--- config.mk ---
export PLATFORM = ihp-sg13g2
export DESIGN_NAME = cic_downsampler
export DESIGN_NICKNAME = d
export VERILOG_FILES = /design/src/rtl/cic_downsampler.sv
export SDC_FILE = /design/constraint.sdc
export NUM_CORES = 1
export LEC_CHECK = 0
export BUFFER_PORTS_ARGS = -buffer_cell sg13g2_buf_2
export CORE_ASPECT_RATIO = 1.75
export CORE_UTILIZATION = 56
export DETAILED_ROUTE_END_ITERATION = 16
export PLACE_DENSITY = 0.87
export SETUP_SLACK_MARGIN = 0.02
export SYNTH_ARGS = -nofsm -noshare
export SYNTH_HDL_FRONTEND = slang
export SYNTH_SLANG_ARGS = --single-unit
--- constraint.sdc ---
create_clock -name clk -period 4.6 [get_ports clk]
set_clock_uncertainty 0.2 [all_clocks]
set_input_delay 1.15 -clock clk [delete_from_list [all_inputs] [get_ports clk]]
set_output_delay 1.15 -clock clk [all_outputs]
set_load 0.005 [all_outputs]
--- src/rtl/cic_downsampler.sv ---
// cic_downsampler: forwards one of every R integrator samples to the comb chain,
// with runtime-selectable R, sticky overrun and rate-error flags.
module cic_downsampler #(
  parameter int WordLengthBits = 29,
  parameter int MaxRate        = 64,
  parameter int RateBits       = $clog2(MaxRate + 1)
) (
  input  logic                      clk,
  input  logic                      rst_n,
  input  logic [RateBits-1:0]       rate,
  input  logic [WordLengthBits-1:0] in,
  input  logic                      in_valid,
  input  logic                      out_ready,
  output logic [WordLengthBits-1:0] out,
  output logic                      out_valid,
  output logic                      overrun,
  output logic                      rate_err
);
  localparam logic [RateBits-1:0] MaxR = RateBits'(MaxRate);
  logic [WordLengthBits-1:0] out_q, out_d;
  logic [RateBits-1:0]       phase_q, phase_d, active_q, active_d, rate_map, eff;
  logic                      out_valid_q, out_valid_d, overrun_q, overrun_d;
  logic                      rate_err_q, rate_err_d, first_q, first_d;
  logic                      rate_hi, emit, load;
  always_comb begin
    rate_hi     = rate > MaxR;
    rate_map    = rate_hi ? MaxR : (rate < RateBits'(2) ? RateBits'(1) : rate);
    // The first clock after reset already runs with the freshly loaded rate.
    eff         = first_q ? rate_map : active_q;
    emit        = in_valid && (phase_q == eff - RateBits'(1));
    load        = first_q || emit;
    phase_d     = emit ? '0 : (in_valid ? phase_q + RateBits'(1) : phase_q);
    active_d    = load ? rate_map : active_q;
    first_d     = 1'b0;
    rate_err_d  = rate_err_q || (load && rate_hi);
    out_d       = emit ? in : out_q;
    out_valid_d = emit || (out_valid_q && !out_ready);
    overrun_d   = overrun_q || (emit && out_valid_q && !out_ready);
  end
  always_ff @(posedge clk or negedge rst_n) begin
    if (!rst_n) begin
      out_q       <= '0;
      out_valid_q <= 1'b0;
      overrun_q   <= 1'b0;
      rate_err_q  <= 1'b0;
      phase_q     <= '0;
      active_q    <= RateBits'(1);
      first_q     <= 1'b1;
    end else begin
      out_q       <= out_d;
      out_valid_q <= out_valid_d;
      overrun_q   <= overrun_d;
      rate_err_q  <= rate_err_d;
      phase_q     <= phase_d;
      active_q    <= active_d;
      first_q     <= first_d;
    end
  end
  assign out       = out_q;
  assign out_valid = out_valid_q;
  assign overrun   = overrun_q;
  assign rate_err  = rate_err_q;
endmodule

======== Yosys cells after proc, flatten, opt, wreduce, memory -nomap -nowiden ========
Index checks and enable logic that the tools add are counted.
storage, ports and cells
  output and inout port bits .............. 32
  register bits ........................... 47
  word-level logic and storage cells ...... 28
cells by class
  multiplexer cells ....................... 5
  reduce and logical (&&, ||, !) cells .... 11
  $lt $le $gt $ge ......................... 2
  $add $sub $neg .......................... 2
  equality and inequality tests ........... 1
operators with widths
  kind                                                         count
  2-to-1 mux 7 bit                                             5
  adder 7 x 1 -> 7 bit (second input constant)                 1
  equality test 7 bit                                          1
  greater-than comparator 7 bit (second input constant)        1
  less-than comparator 7 x 2 -> 1 bit (second input constant)  1
  subtractor 7 x 1 -> 7 bit (second input constant)            1
  logical AND 1 bit                                            5
  logical OR 1 bit                                             4
  nonzero test 2 bit                                           1
  zero test 1 bit                                              1

======== Logic depth before layout (Yosys ltp) ========
Gate-level depths: netlist of the first run.
  word-level depth ........................ 10
  gate-level depth with buffers ........... 12

======== Worst setup path after synthesis of the first run ========
Ideal clock, no wire load.
  kind .................................... input -> register
  start point ............................. input port rate[6]
  end point ............................... register active_q[1]
  slack ................................... 1.838 ns
  data arrival time ....................... 2.440 ns
  path buffers ............................ 3
  stages on the path ...................... 11
  path through ............................ buf_8 > nor2b_1 > a221oi_1 > and3_2 > nand2_2 > mux2_1 > a221oi_1 > buf_2 > nand2b_1 > buf_8 > mux2_1
on the way
  cells in the longest elaborated chain, start to end .. 8
  elaborated cells between the ends (all ways) .. 9
ends and longest elaborated chain
  element                              RTL line  source
  start: declaration                   10        input logic [RateBits-1:0] rate,
  less-than comparator 7 x 2 -> 1 bit  27        rate_map = rate_hi ? MaxR : (rate < RateBits'(2) ? RateBits'(1) : rate);
  2-to-1 mux 7 bit                     27
  2-to-1 mux 7 bit (*)                 27
  2-to-1 mux 7 bit                     29        eff = first_q ? rate_map : active_q;
  subtractor 7 x 1 -> 7 bit            30        emit = in_valid && (phase_q == eff - RateBits'(1));
  equality test 7 bit                  30
  logical AND 1 bit                    30
  logical OR 1 bit                     31        load = first_q || emit;
  end signal: assignment               47        active_q <= RateBits'(1);
  end signal: assignment               55        active_q <= active_d;
  end: declaration                     21        logic [RateBits-1:0] phase_q, phase_d, active_q, active_d, rate_map, eff;
Mark *: on every way between the ends. The rest lies on a longest branch, timed or not.
A chain may end at the register's enable or synchronous reset.

======== Worst setup path after layout of the first run ========
  start point ............................. input port rate[6]
  end point ............................... register out_q[12] (netlist: out[12])
on the way
  cells in the longest elaborated chain, start to end .. 7
  elaborated cells between the ends (all ways) .. 8
ends and longest elaborated chain
  element                              RTL line  source
  less-than comparator 7 x 2 -> 1 bit  27
  2-to-1 mux 7 bit                     27
  2-to-1 mux 7 bit (*)                 27
  2-to-1 mux 7 bit (*)                 29
  subtractor 7 x 1 -> 7 bit (*)        30
  equality test 7 bit (*)              30
  logical AND 1 bit (*)                30
  end signal: assignment               50        out_q <= out_d;
  end: declaration                     20        logic [WordLengthBits-1:0] out_q, out_d;
Marked as above.

==> flow_summary.toml, run 1 <==
[outcome]
outcome = "completed"

[clock_network]
max-clock-path-buffers = 2
cts-buffers-inserted = 9
worstSkewPairLatency_ns = 0.22
cts.sink_count = 47
clkSlewWorstSetupHoldPaths_ns = 0.04
ctsHtreeMaxLevel = 3
cts-resized-gates = 0
clk_root_buffer_cell = "sg13g2_buf_4"
tritoncts = "built"
number_of_post_cts_setup_repair_buffers = 0
holdBufCountCts = 0

[floorplanning]
initial_utilization_pct = 57.4
die_h_um = 146
die-width_um = 98.5
core_area_um2 = 6890
fp-row-count = 29
taps = 0
die_footprint_um2 = 14400
io_pins = 72

[route]
avgViaCountPerCell = 5.59
drtAntennaViolNets = 0
routed-via-count = 1459
drcViolationCount = 0
router_iterations_before_antenna_repair = 4
detail_route.iter0.violations = 75
detail_route.wl_per_cell_um = 25.9
postRouteWirelength_um = 6760

[global_routing]
grt_start_max_net_pins = 9
grt_pass1_wl_um = 10700
global_route_usage_over_all_layers_pct = 6.97
total_congestion_overflow = 0
via_count_of_the_first_global_routing_pass = 1619
antenna_found_initial = 0

[final_layout]
num-fill-cells = 329
syn_to_final_growth_pct = 18.7
post_layout_nonfiller_instances = 261
antenna_cells_inserted = 0
layout_net_count = 302
final_util_pct = 68.1
drive_gt1_share_pct = 31.8

[worst_setup_path]
crit_fanout = 8
critical_path_slowest_stage_cell = "sg13g2_a221oi_1"
critPathKind = "in -> reg"
crit_chain = "buf_2 > buf_1 > nor4_1 > a221oi_1 > and3_2 > nand2_2 > mux2_1 > a221oi_1 > buf_1 > buf_1 > mux2_1"
critPathBufInv = 4
cpPeakStageDelay_ns = 0.40
crit_family = "buffers and inverters"
cp_data_arrival_time_ns = 3.22
timing.critical_path.to_type = "flop"
timing.reg2reg.setup_slack_ns = 2.10
cpMostUsedCell = "sg13g2_buf_1"
cp_data_required_time_ns = 4.50
cp-start-kind = "input port"

[placed_design]
dp_worst_setup_slack_ns = 1.04
dpl.hpwl_um = 5650
port_buffers = 71
numPlacedInstances = 251
routabilityCongestion = 0.547

[yosys]
synthesis.nets = 212
synth.ff_latch_count = 47
yosysWarningCount = 1
syn_area_per_cell_um2 = 23.0
netlist-cell-type-count = 27
synth_seq_area_share_pct = 58.2
post_synth_inst_count = 172
synthesis.area_um2 = 3960

[sta]
finalHoldViolCount = 0
post-route-period-util_pct = 72.1
setup_viol = 0
drv_fanout = 0
maxSlewViolCount = 0
final.setup.worst_slack_ns = 1.29
max_clock_freq_mhz = 302
max_slew.worst_pin.slew_ns = 0.443
time_the_final_worst_path_needs_with_i_o_delays_and_setup_ns = 3.31
timing.max_slew.rel_slack_pct = 82.4
totalNegativeSetupSlack_ns = 0
grt_setup_unrepaired = "no"

[worst_hold_path]
min-delay-path-class = "reg -> reg"

[flow_run]
cap_viol_max_count = 0

[power_and_ir_drop]
power-per-cell-area_nw_per_um2 = 219
power_leakage_nw = 166
ir_worst_vdd_mv = 2.49
[cell usage after synthesis]
cell type	count	area (um2)
sg13g2_a21o_1	2	25.4
sg13g2_a21oi_1	4	36.3
sg13g2_nand3_1	5	45.4
sg13g2_o21ai_1	2	18.1
sg13g2_buf_8	6	142
sg13g2_nor4_1	2	21.8
sg13g2_nand3b_1	1	12.7
sg13g2_or3_1	2	25.4
sg13g2_dfrbpq_1	47	2300
sg13g2_nor2b_1	9	81.6
sg13g2_inv_2	1	7.26
sg13g2_and4_1	1	14.5
sg13g2_nor3_1	3	27.2
sg13g2_nand2_2	1	10.9
sg13g2_tiehi	1	7.26
sg13g2_nand2_1	5	36.3
sg13g2_a221oi_1	2	29.0
sg13g2_inv_1	6	32.7
sg13g2_and2_1	2	18.1
sg13g2_xor2_1	5	72.6
sg13g2_xnor2_1	8	116
sg13g2_nand2b_1	1	9.07
sg13g2_or2_1	2	18.1
sg13g2_buf_2	1	9.07
sg13g2_and3_2	1	12.7
sg13g2_mux2_1	41	744
sg13g2_nor2_1	11	79.8
[where the power goes]
part / switching (mW) / internal (mW)
combinational: 0.0742 / 0.103
clock: 0.0820 / 0.0725
sequential: 0.0333 / 0.664
total: 0.190 / 0.839
[stage by stage]
stage                     instance area (um2)  hold WS, ns  power, mW
after detailed placement                 4560       0.0757      0.883
final                                    4690       0.0868       1.03
after floorplan                          3960       0.0728      0.808
after global placement                   4560       0.0737      0.875
after global routing                     4690        0.105       1.07
after CTS                                4690       0.0897       1.04
[worst paths after layout]
check	endpoint	from	cells after the start
min in group asynchronous	out[8]	rst_n	1
worst min-delay path	rate_err	rate_err	1
max in group asynchronous	out[18]	rst_n	4
worst max-delay path	out[12]	rate[6]	11
worst min register to register	rate_err	rate_err	1
worst max register to register	out[12]	first_q	9
[worst reg2reg max path: cells and delay by family (launching register included)]
family	cells	stage delay, ns
compound gates	2	0.66
buf+inv	3	0.61
mux	2	0.35
simple gates	2	0.30
flops	1	0.27
[final cells by class]
class | instances | area, um2 | area share, %
clock buffer | 9 | 131 | 2.78
sequential | 47 | 2300 | 49.1
inverter | 7 | 39.9 | 0.850
clock inverter | 1 | 5.44 | 0.116
timing repair buffer | 86 | 753 | 16.0
multi-input combinational | 110 | 1460 | 31.0
tie | 1 | 7.26 | 0.155
[flip-flops by register name, indices dropped and copies added (netlist names)]
register   count
out           29
active_q       7
phase_q        7
first_q        1
out_valid      1
overrun        1
rate_err       1
[kinds of logic (layout without fill, tap and decap cells)]
kind of cell	count (synthesis)	in the layout	share of synthesized area, %
AOI/OAI and AO/OA	10	10	2.75
xor gates and xnor gates	13	13	4.77
buffers and inverters	14	103	4.82
DFF	47	47	58.2
muxes	41	41	18.8
other	1	1	0.183
and+or+nand+nor	46	46	10.5
[cells in the final DEF, fill, tap and decap left out]
cell type        netlist  routed
sg13g2_a221oi_1        2       2
sg13g2_nand3_1         5       5
sg13g2_nor4_1          2       2
sg13g2_or2_1           2       2
sg13g2_xor2_1          5       5
sg13g2_dfrbpq_1       47      47
sg13g2_nor3_1          3       3
sg13g2_and2_1          2       2
sg13g2_o21ai_1         2       2
sg13g2_a21oi_1         4       4
sg13g2_tiehi           1       1
sg13g2_buf_4           0       9
sg13g2_and4_1          1       1
sg13g2_and3_2          1       1
sg13g2_mux2_1         41      41
sg13g2_buf_1           0      15
sg13g2_buf_2           1      71
sg13g2_nand3b_1        1       1
sg13g2_nand2b_1        1       1
sg13g2_inv_2           1       1
sg13g2_a21o_1          2       2
sg13g2_nand2_1         5       5
sg13g2_nor2b_1         9       9
sg13g2_xnor2_1         8       8
sg13g2_nor2_1         11      11
sg13g2_or3_1           2       2
sg13g2_nand2_2         1       1
sg13g2_inv_1           6       7
[metal layers]
layer	GRT usage [%]	vias to the layer above	wire (um)
Metal5	0	-	0
Metal4	0.0332	0	179
Metal3	8.94	32	2370
Metal2	20.1	625	4220
Metal1	-	802	-
Power figures use the tool's default switching activity.
==> run 2: changes to the inputs <==
- ABC_AREA: not set -> 1
- CORE_UTILIZATION: 56 -> 53
- PLACE_DENSITY: 0.87 -> 0.82
- clock period: 4.6 -> 3.4 ns (I/O delays scaled with it)
==> run 2 against run 1 <==
Effect of this change: cell count grew 44%; wire length grew 13%; register-to-register slack lost 0.88 ns; synthesized area grew 9.6%; global-route usage is essentially flat; utilization shrank 5.0 points; critical path type unchanged; largest cell class unchanged.
==> flow_summary.toml, run 2 <==
[yosys]
netlist_top_cells_count = "sg13g2_nand2_1 (68), sg13g2_inv_1 (49), sg13g2_dfrbpq_1 (47)"
synthesis.nets = 325
syn_area_per_cell_um2 = 15.2
netlist.area_leader.share_pct = 53.1
main_combinational_cell_family_by_area_after_synthesis = "simple AND/OR/NAND/NOR gates"
cell_types_occupying_the_most_area_after_synthesis = "sg13g2_dfrbpq_1 (53%), sg13g2_nand2_1 (11%), sg13g2_o21ai_1 (6.5%)"
synthesized_area_fraction_occupied_by_ao_oa_aoi_and_oai_cells_pct = 8.62
synthesis.area_um2 = 4340
post_synth_inst_count = 285
synth_seq_area_share_pct = 53.1
post-synth-top-area-cell = "sg13g2_dfrbpq_1"
yosys_most_used_dff = "sg13g2_dfrbpq_1"
synthXorXnorAreaFrac_pct = 1.34
library_cell_with_the_highest_instance_count_after_synthesis = "sg13g2_nand2_1"
netlist-cell-type-count = 25
post_synth_and_or_nand_nor_area_fraction_pct = 23.8
yosysWarningCount = 1
synth.ff_latch_count = 47
post_synth_mux_area_share_pct = 0

[power_and_ir_drop]
power.sequential.fraction_pct = 66.2
p_total_mw = 1.53
ir_worst_vdd_mv = 3.90
power.switching_mw = 0.320
clockPowerShare_pct = 13.4
p_int_mw = 1.21
power.combinational.fraction_pct = 20.4
power-per-cell-area_nw_per_um2 = 306
switching_share_pct = 20.8
power_leakage_nw = 204

[route]
avgViaCountPerCell = 5.13
detail_route.wl_per_cell_um = 20.4
postRouteWirelength_um = 7640
drcViolationCount = 0
router_iterations_before_antenna_repair = 4
drtAntennaViolNets = 0
routed-via-count = 1925
detail_route.iter0.violations = 139

[sta]
max_slew.worst_pin.slew_ns = 0.228
time_the_final_worst_path_needs_with_i_o_delays_and_setup_ns = 2.59
setup_viol = 0
grt_setup_unrepaired = "no"
max_clock_freq_mhz = 386
totalNegativeSetupSlack_ns = 0
finalHoldViolCount = 0
timing.max_slew.rel_slack_pct = 90.9
drv_fanout = 0
maxSlewViolCount = 0
post-route-period-util_pct = 76.3

[final_layout]
antenna_cells_inserted = 0
layout_net_count = 416
num-fill-cells = 442
final_cell_mix = "sg13g2_buf_2 (71), sg13g2_nand2_1 (68), sg13g2_inv_1 (50)"
largest_reg_flops = 29
reg_area_um2 = 2300
syn_to_final_growth_pct = 15.4
drive_gt1_share_pct = 25.1
mostFrequentLayoutCell = "sg13g2_buf_2"
final_util_pct = 63.1
multiInputGateArea_um2 = 1460

[outcome]
outcome = "completed"

[worst_setup_path]
cp_data_arrival_time_ns = 2.50
cp_data_required_time_ns = 3.31
cp-start-kind = "input port"
critPathKind = "in -> reg"
crit_fanout = 8
timing.critical_path.to_type = "flop"

[clock_network]
max-clock-path-buffers = 2
number_of_post_cts_setup_repair_buffers = 0
clk_root_buffer_cell = "sg13g2_buf_4"
cts.sink_count = 47
cts-resized-gates = 0
tritoncts = "built"
holdBufCountCts = 0
cts-buffers-inserted = 9
ctsHtreeMaxLevel = 3
clkSlewWorstSetupHoldPaths_ns = 0.04
worstSkewPairLatency_ns = 0.22

[global_routing]
grt_pass1_wl_um = 11900
global_route_usage_over_all_layers_pct = 7.01
antenna_found_initial = 0
total_congestion_overflow = 0
grt_start_max_net_pins = 9
via_count_of_the_first_global_routing_pass = 1924

[placed_design]
dpl.hpwl_um = 6340
port_buffers = 71
routabilityCongestion = 0.508

[worst_hold_path]
min-delay-path-class = "reg -> reg"

[floorplanning]
die_footprint_um2 = 16000
die_h_um = 155
io_pins = 72
initial_utilization_pct = 54.7
core_area_um2 = 7930
taps = 0
die-width_um = 103
fp-row-count = 31

[flow_run]
cap_viol_max_count = 0
==> run 2: cell types whose count changed after synthesis, sizes merged, moves of 5 or more <==
cell   previous run  this run
nand2             6        72
inv               7        54
mux2             41         0
o21ai             2        31
nand3             5        15
nor2             11        19
nor3              3         9
a21oi             4         9
xnor2             8         3
==> run 2: stage by stage <==
step	cell area, um2	hold slack [ns]	cells	setup slack [ns]
2_1_floorplan	4340	0.0666	285	1.18
3_3_place_gp	4870	0.0704	365	0.668
3_5_place_dp	4870	0.0767	365	0.593
4_1_cts	5000	0.0875	375	0.818
5_1_grt	5000	0.0974	375	0.651
6_report	5000	0.0837	375	0.807
==> run 2: final timing paths <==
check                              start          end  slack (ns)  cells after the start
worst max-delay path             rate[6]  active_q[6]        0.81                     19
min in group asynchronous          rst_n   phase_q[2]        0.65                      1
worst min-delay path            rate_err     rate_err        0.08                      2
worst max register to register   first_q  active_q[6]        1.22                     18
worst min register to register  rate_err     rate_err        0.08                      2
max in group asynchronous          rst_n       out[7]        1.81                      3
==> run 2: critical path, cell delays in order <==
cell            delay (ns)
sg13g2_buf_2          0.06
sg13g2_buf_1          0.16
sg13g2_inv_2          0.06
sg13g2_nand3_1        0.05
sg13g2_nand2_2        0.07
sg13g2_inv_2          0.05
sg13g2_nand3_1        0.13
sg13g2_nor2b_2        0.07
sg13g2_nand3_1        0.12
sg13g2_nand2_1        0.07
sg13g2_nand2_1        0.05
sg13g2_nand2_1        0.04
sg13g2_nor2_2         0.04
sg13g2_nand2_2        0.04
sg13g2_buf_1          0.14
sg13g2_buf_1          0.17
sg13g2_buf_1          0.16
sg13g2_nand3_1        0.10
sg13g2_nand2_1        0.06
==> run 2: metal layers <==
layer   track usage, %  routed length [um]
Metal2            20.4                4710
Metal3            9.21                2740
Metal4               0                 188
Metal5               0                   0
==> run 2: cell type report <==
cell class              count  share of cell area [%]
flip-flops and latches     47                    46.0
clock buffers               9                    2.61
inverters                  54                    6.13
multi-input cells         172                    29.2
tie cells                   1                   0.145
repair buffers             91                    15.8
clock inverters             1                   0.109
==> run 2: cells by family after synthesis <==
| group | count (synthesis) |
|---|---|
| compound gates | 40 |
| xor+xnor | 4 |
| flops | 47 |
| other cells | 1 |
| simple gates | 128 |
| buf+inv | 65 |
==> run 2: power groups by stage <==
stage               Clock [mW]  Combinational (mW)  Sequential (mW)
finish                   0.205               0.312             1.02
global route             0.230               0.351             1.03
CTS                      0.213               0.317             1.02
detailed placement           0               0.317             1.03
global placement             0               0.306             1.02
floorplan                    0               0.180             1.02
==> run 3: changes to the inputs <==
- CORE_UTILIZATION: 53 -> 48
- PLACE_DENSITY: 0.82 -> 0.78
- clock period: 3.4 -> 2.3 ns (I/O delays scaled with it)
==> run 3 against run 2 <==
Effect of this change: die area is 7.4% higher; register-to-register slack worse by 0.85 ns; total power is 48% higher; first-iteration DRC count is 12% lower; sequential power is 47% higher; design area is 1.1% higher; non-clock buffer count is 6 higher; via count is 0.99% higher; critical endpoint is now out[24].
==> flow_summary.toml, run 3 (synthesis results as in run 2) <==
[route]
drcViolationCount = 0
routed-via-count = 1944
router_iterations_before_antenna_repair = 4
detail_route.wl_per_cell_um = 20.0
detail_route.iter0.violations = 123
postRouteWirelength_um = 7630
drtAntennaViolNets = 0
avgViaCountPerCell = 5.10

[final_layout]
final_util_pct = 58.5
mostFrequentLayoutCell = "sg13g2_buf_2"
drive_gt1_share_pct = 25.5
layout_net_count = 422
largest_reg_flops = 29
antenna_cells_inserted = 0
postLayoutCellArea_um2 = 5060
num-fill-cells = 491
post_layout_nonfiller_instances = 381
final_cell_mix = "sg13g2_buf_2 (73), sg13g2_nand2_1 (68), sg13g2_inv_1 (50)"
syn_to_final_growth_pct = 16.7

[placed_design]
dpl.hpwl_um = 6470
dp_worst_setup_slack_ns = 0.106
numPlacedInstances = 371
port_buffers = 71
routabilityCongestion = 0.505
postPlaceCellArea_um2 = 4920

[global_routing]
antenna_found_initial = 0
global_route_usage_over_all_layers_pct = 6.53
via_count_of_the_first_global_routing_pass = 1891
grt_start_max_net_pins = 9
total_congestion_overflow = 0
grt_pass1_wl_um = 12100

[worst_setup_path]
cp_data_required_time_ns = 2.19
critical_path_slowest_stage_cell = "sg13g2_buf_1"
crit_chain = "buf_2 > nor2_1 > nand3_1 > nand2_1 > nand2_2 > nand3_1 > nand2b_1 > nand3_1 > nand2_1 > nor2b_1 > nand2_1 > nor2_2 > nand2_2 > buf_2 > buf_1 > o21ai_1"
timing.critical_path.to_type = "flop"
critical_path.reg2reg.startpoint = "first_q"
cp-start-kind = "input port"
critPathKind = "in -> reg"
r2r.worst_path.cells = 17
timing.reg2reg.setup_slack_ns = 0.37
cp_data_arrival_time_ns = 1.85
r2r_end = "active_q[1]"
crit_fanout = 8
cpPeakStageDelay_ns = 0.13

[outcome]
outcome = "completed"

[clock_network]
max-clock-path-buffers = 2
clk_root_buffer_cell = "sg13g2_buf_4"
cts-resized-gates = 0
tritoncts = "built"
number_of_post_cts_setup_repair_buffers = 0
clkSlewWorstSetupHoldPaths_ns = 0.05
holdBufCountCts = 0
cts.sink_count = 47
worstSkewPairLatency_ns = 0.22
cts-buffers-inserted = 9
ctsHtreeMaxLevel = 3

[floorplanning]
fp-row-count = 32
die-width_um = 107
initial_utilization_pct = 50.1
die_footprint_um2 = 17200
taps = 0
core_area_um2 = 8650
die_h_um = 161
io_pins = 72

[power_and_ir_drop]
power_leakage_nw = 247
p_int_mw = 1.80
power-per-cell-area_nw_per_um2 = 449
power.combinational.fraction_pct = 20.5
power.sequential.fraction_pct = 66.1
ir_worst_vdd_mv = 5.54
clockPowerShare_pct = 13.4
switching_share_pct = 21.0
power.switching_mw = 0.476
p_total_mw = 2.27

[sta]
drv_fanout = 0
max_slew.worst_pin.slew_ns = 0.223
time_the_final_worst_path_needs_with_i_o_delays_and_setup_ns = 1.96
max_clock_freq_mhz = 509
fin_worst_hold_slack_ns = 0.0890
setup_viol = 0
grt_setup_unrepaired = "no"
maxSlewViolCount = 0
finalHoldViolCount = 0
post-route-period-util_pct = 85.4
final.setup.worst_slack_ns = 0.337
timing.max_slew.rel_slack_pct = 91.1
totalNegativeSetupSlack_ns = 0

[worst_hold_path]
hold_path.startpoint = "rate_err"
min_delay_path_depth = 2
min_to = "rate_err"
min-delay-path-class = "reg -> reg"

[flow_run]
cap_viol_max_count = 0
==> run 3: power groups by stage <==
| stage | sequential, mW | combinational (mW) | clock, mW |
|---|---|---|---|
| final | 1.50 | 0.466 | 0.304 |
| after global routing | 1.52 | 0.527 | 0.348 |
| after CTS | 1.51 | 0.475 | 0.316 |
| after detailed placement | 1.52 | 0.473 | 0 |
| after global placement | 1.51 | 0.456 | 0 |
| after floorplan | 1.50 | 0.266 | 0 |
==> run 3: how the worst max path moves through the flow <==
stage | startpoint | depth (start not counted) | end
2_1_floorplan | rate[6] | 16 | overrun
3_3_place_gp | rate[6] | 16 | active_q[5]
3_5_place_dp | rate[2] | 17 | active_q[2]
4_1_cts | rate[2] | 16 | out[5]
5_1_grt | first_q | 17 | out[16]
6_report | rate[2] | 16 | out[24]
==> run 3: worst max-delay path, delay by kind of cell <==
family,cells,cell delay [ns]
and+or+nand+nor,12,0.85
buffers and inverters,3,0.31
AOI/OAI and AO/OA,1,0.10
==> run 3: cell type report <==
cell class	count	area [um2]	area share (%)
sequential	47	2300	45.5
tie	1	7.26	0.143
clock inverter	1	5.44	0.108
inverter	54	307	6.06
multi-input combinational	172	1460	28.9
timing repair buffer	97	844	16.7
clock buffer	9	131	2.58
==> run 3: layer usage <==
metal / up-vias / wire length (um) / global-route usage, %
Metal2: 795 / 4830 / 19.2
Metal4: 0 / 285 / 0.134
Metal3: 45 / 2510 / 7.91
Metal5: - / 0 / 0
Metal1: 1104 / - / -
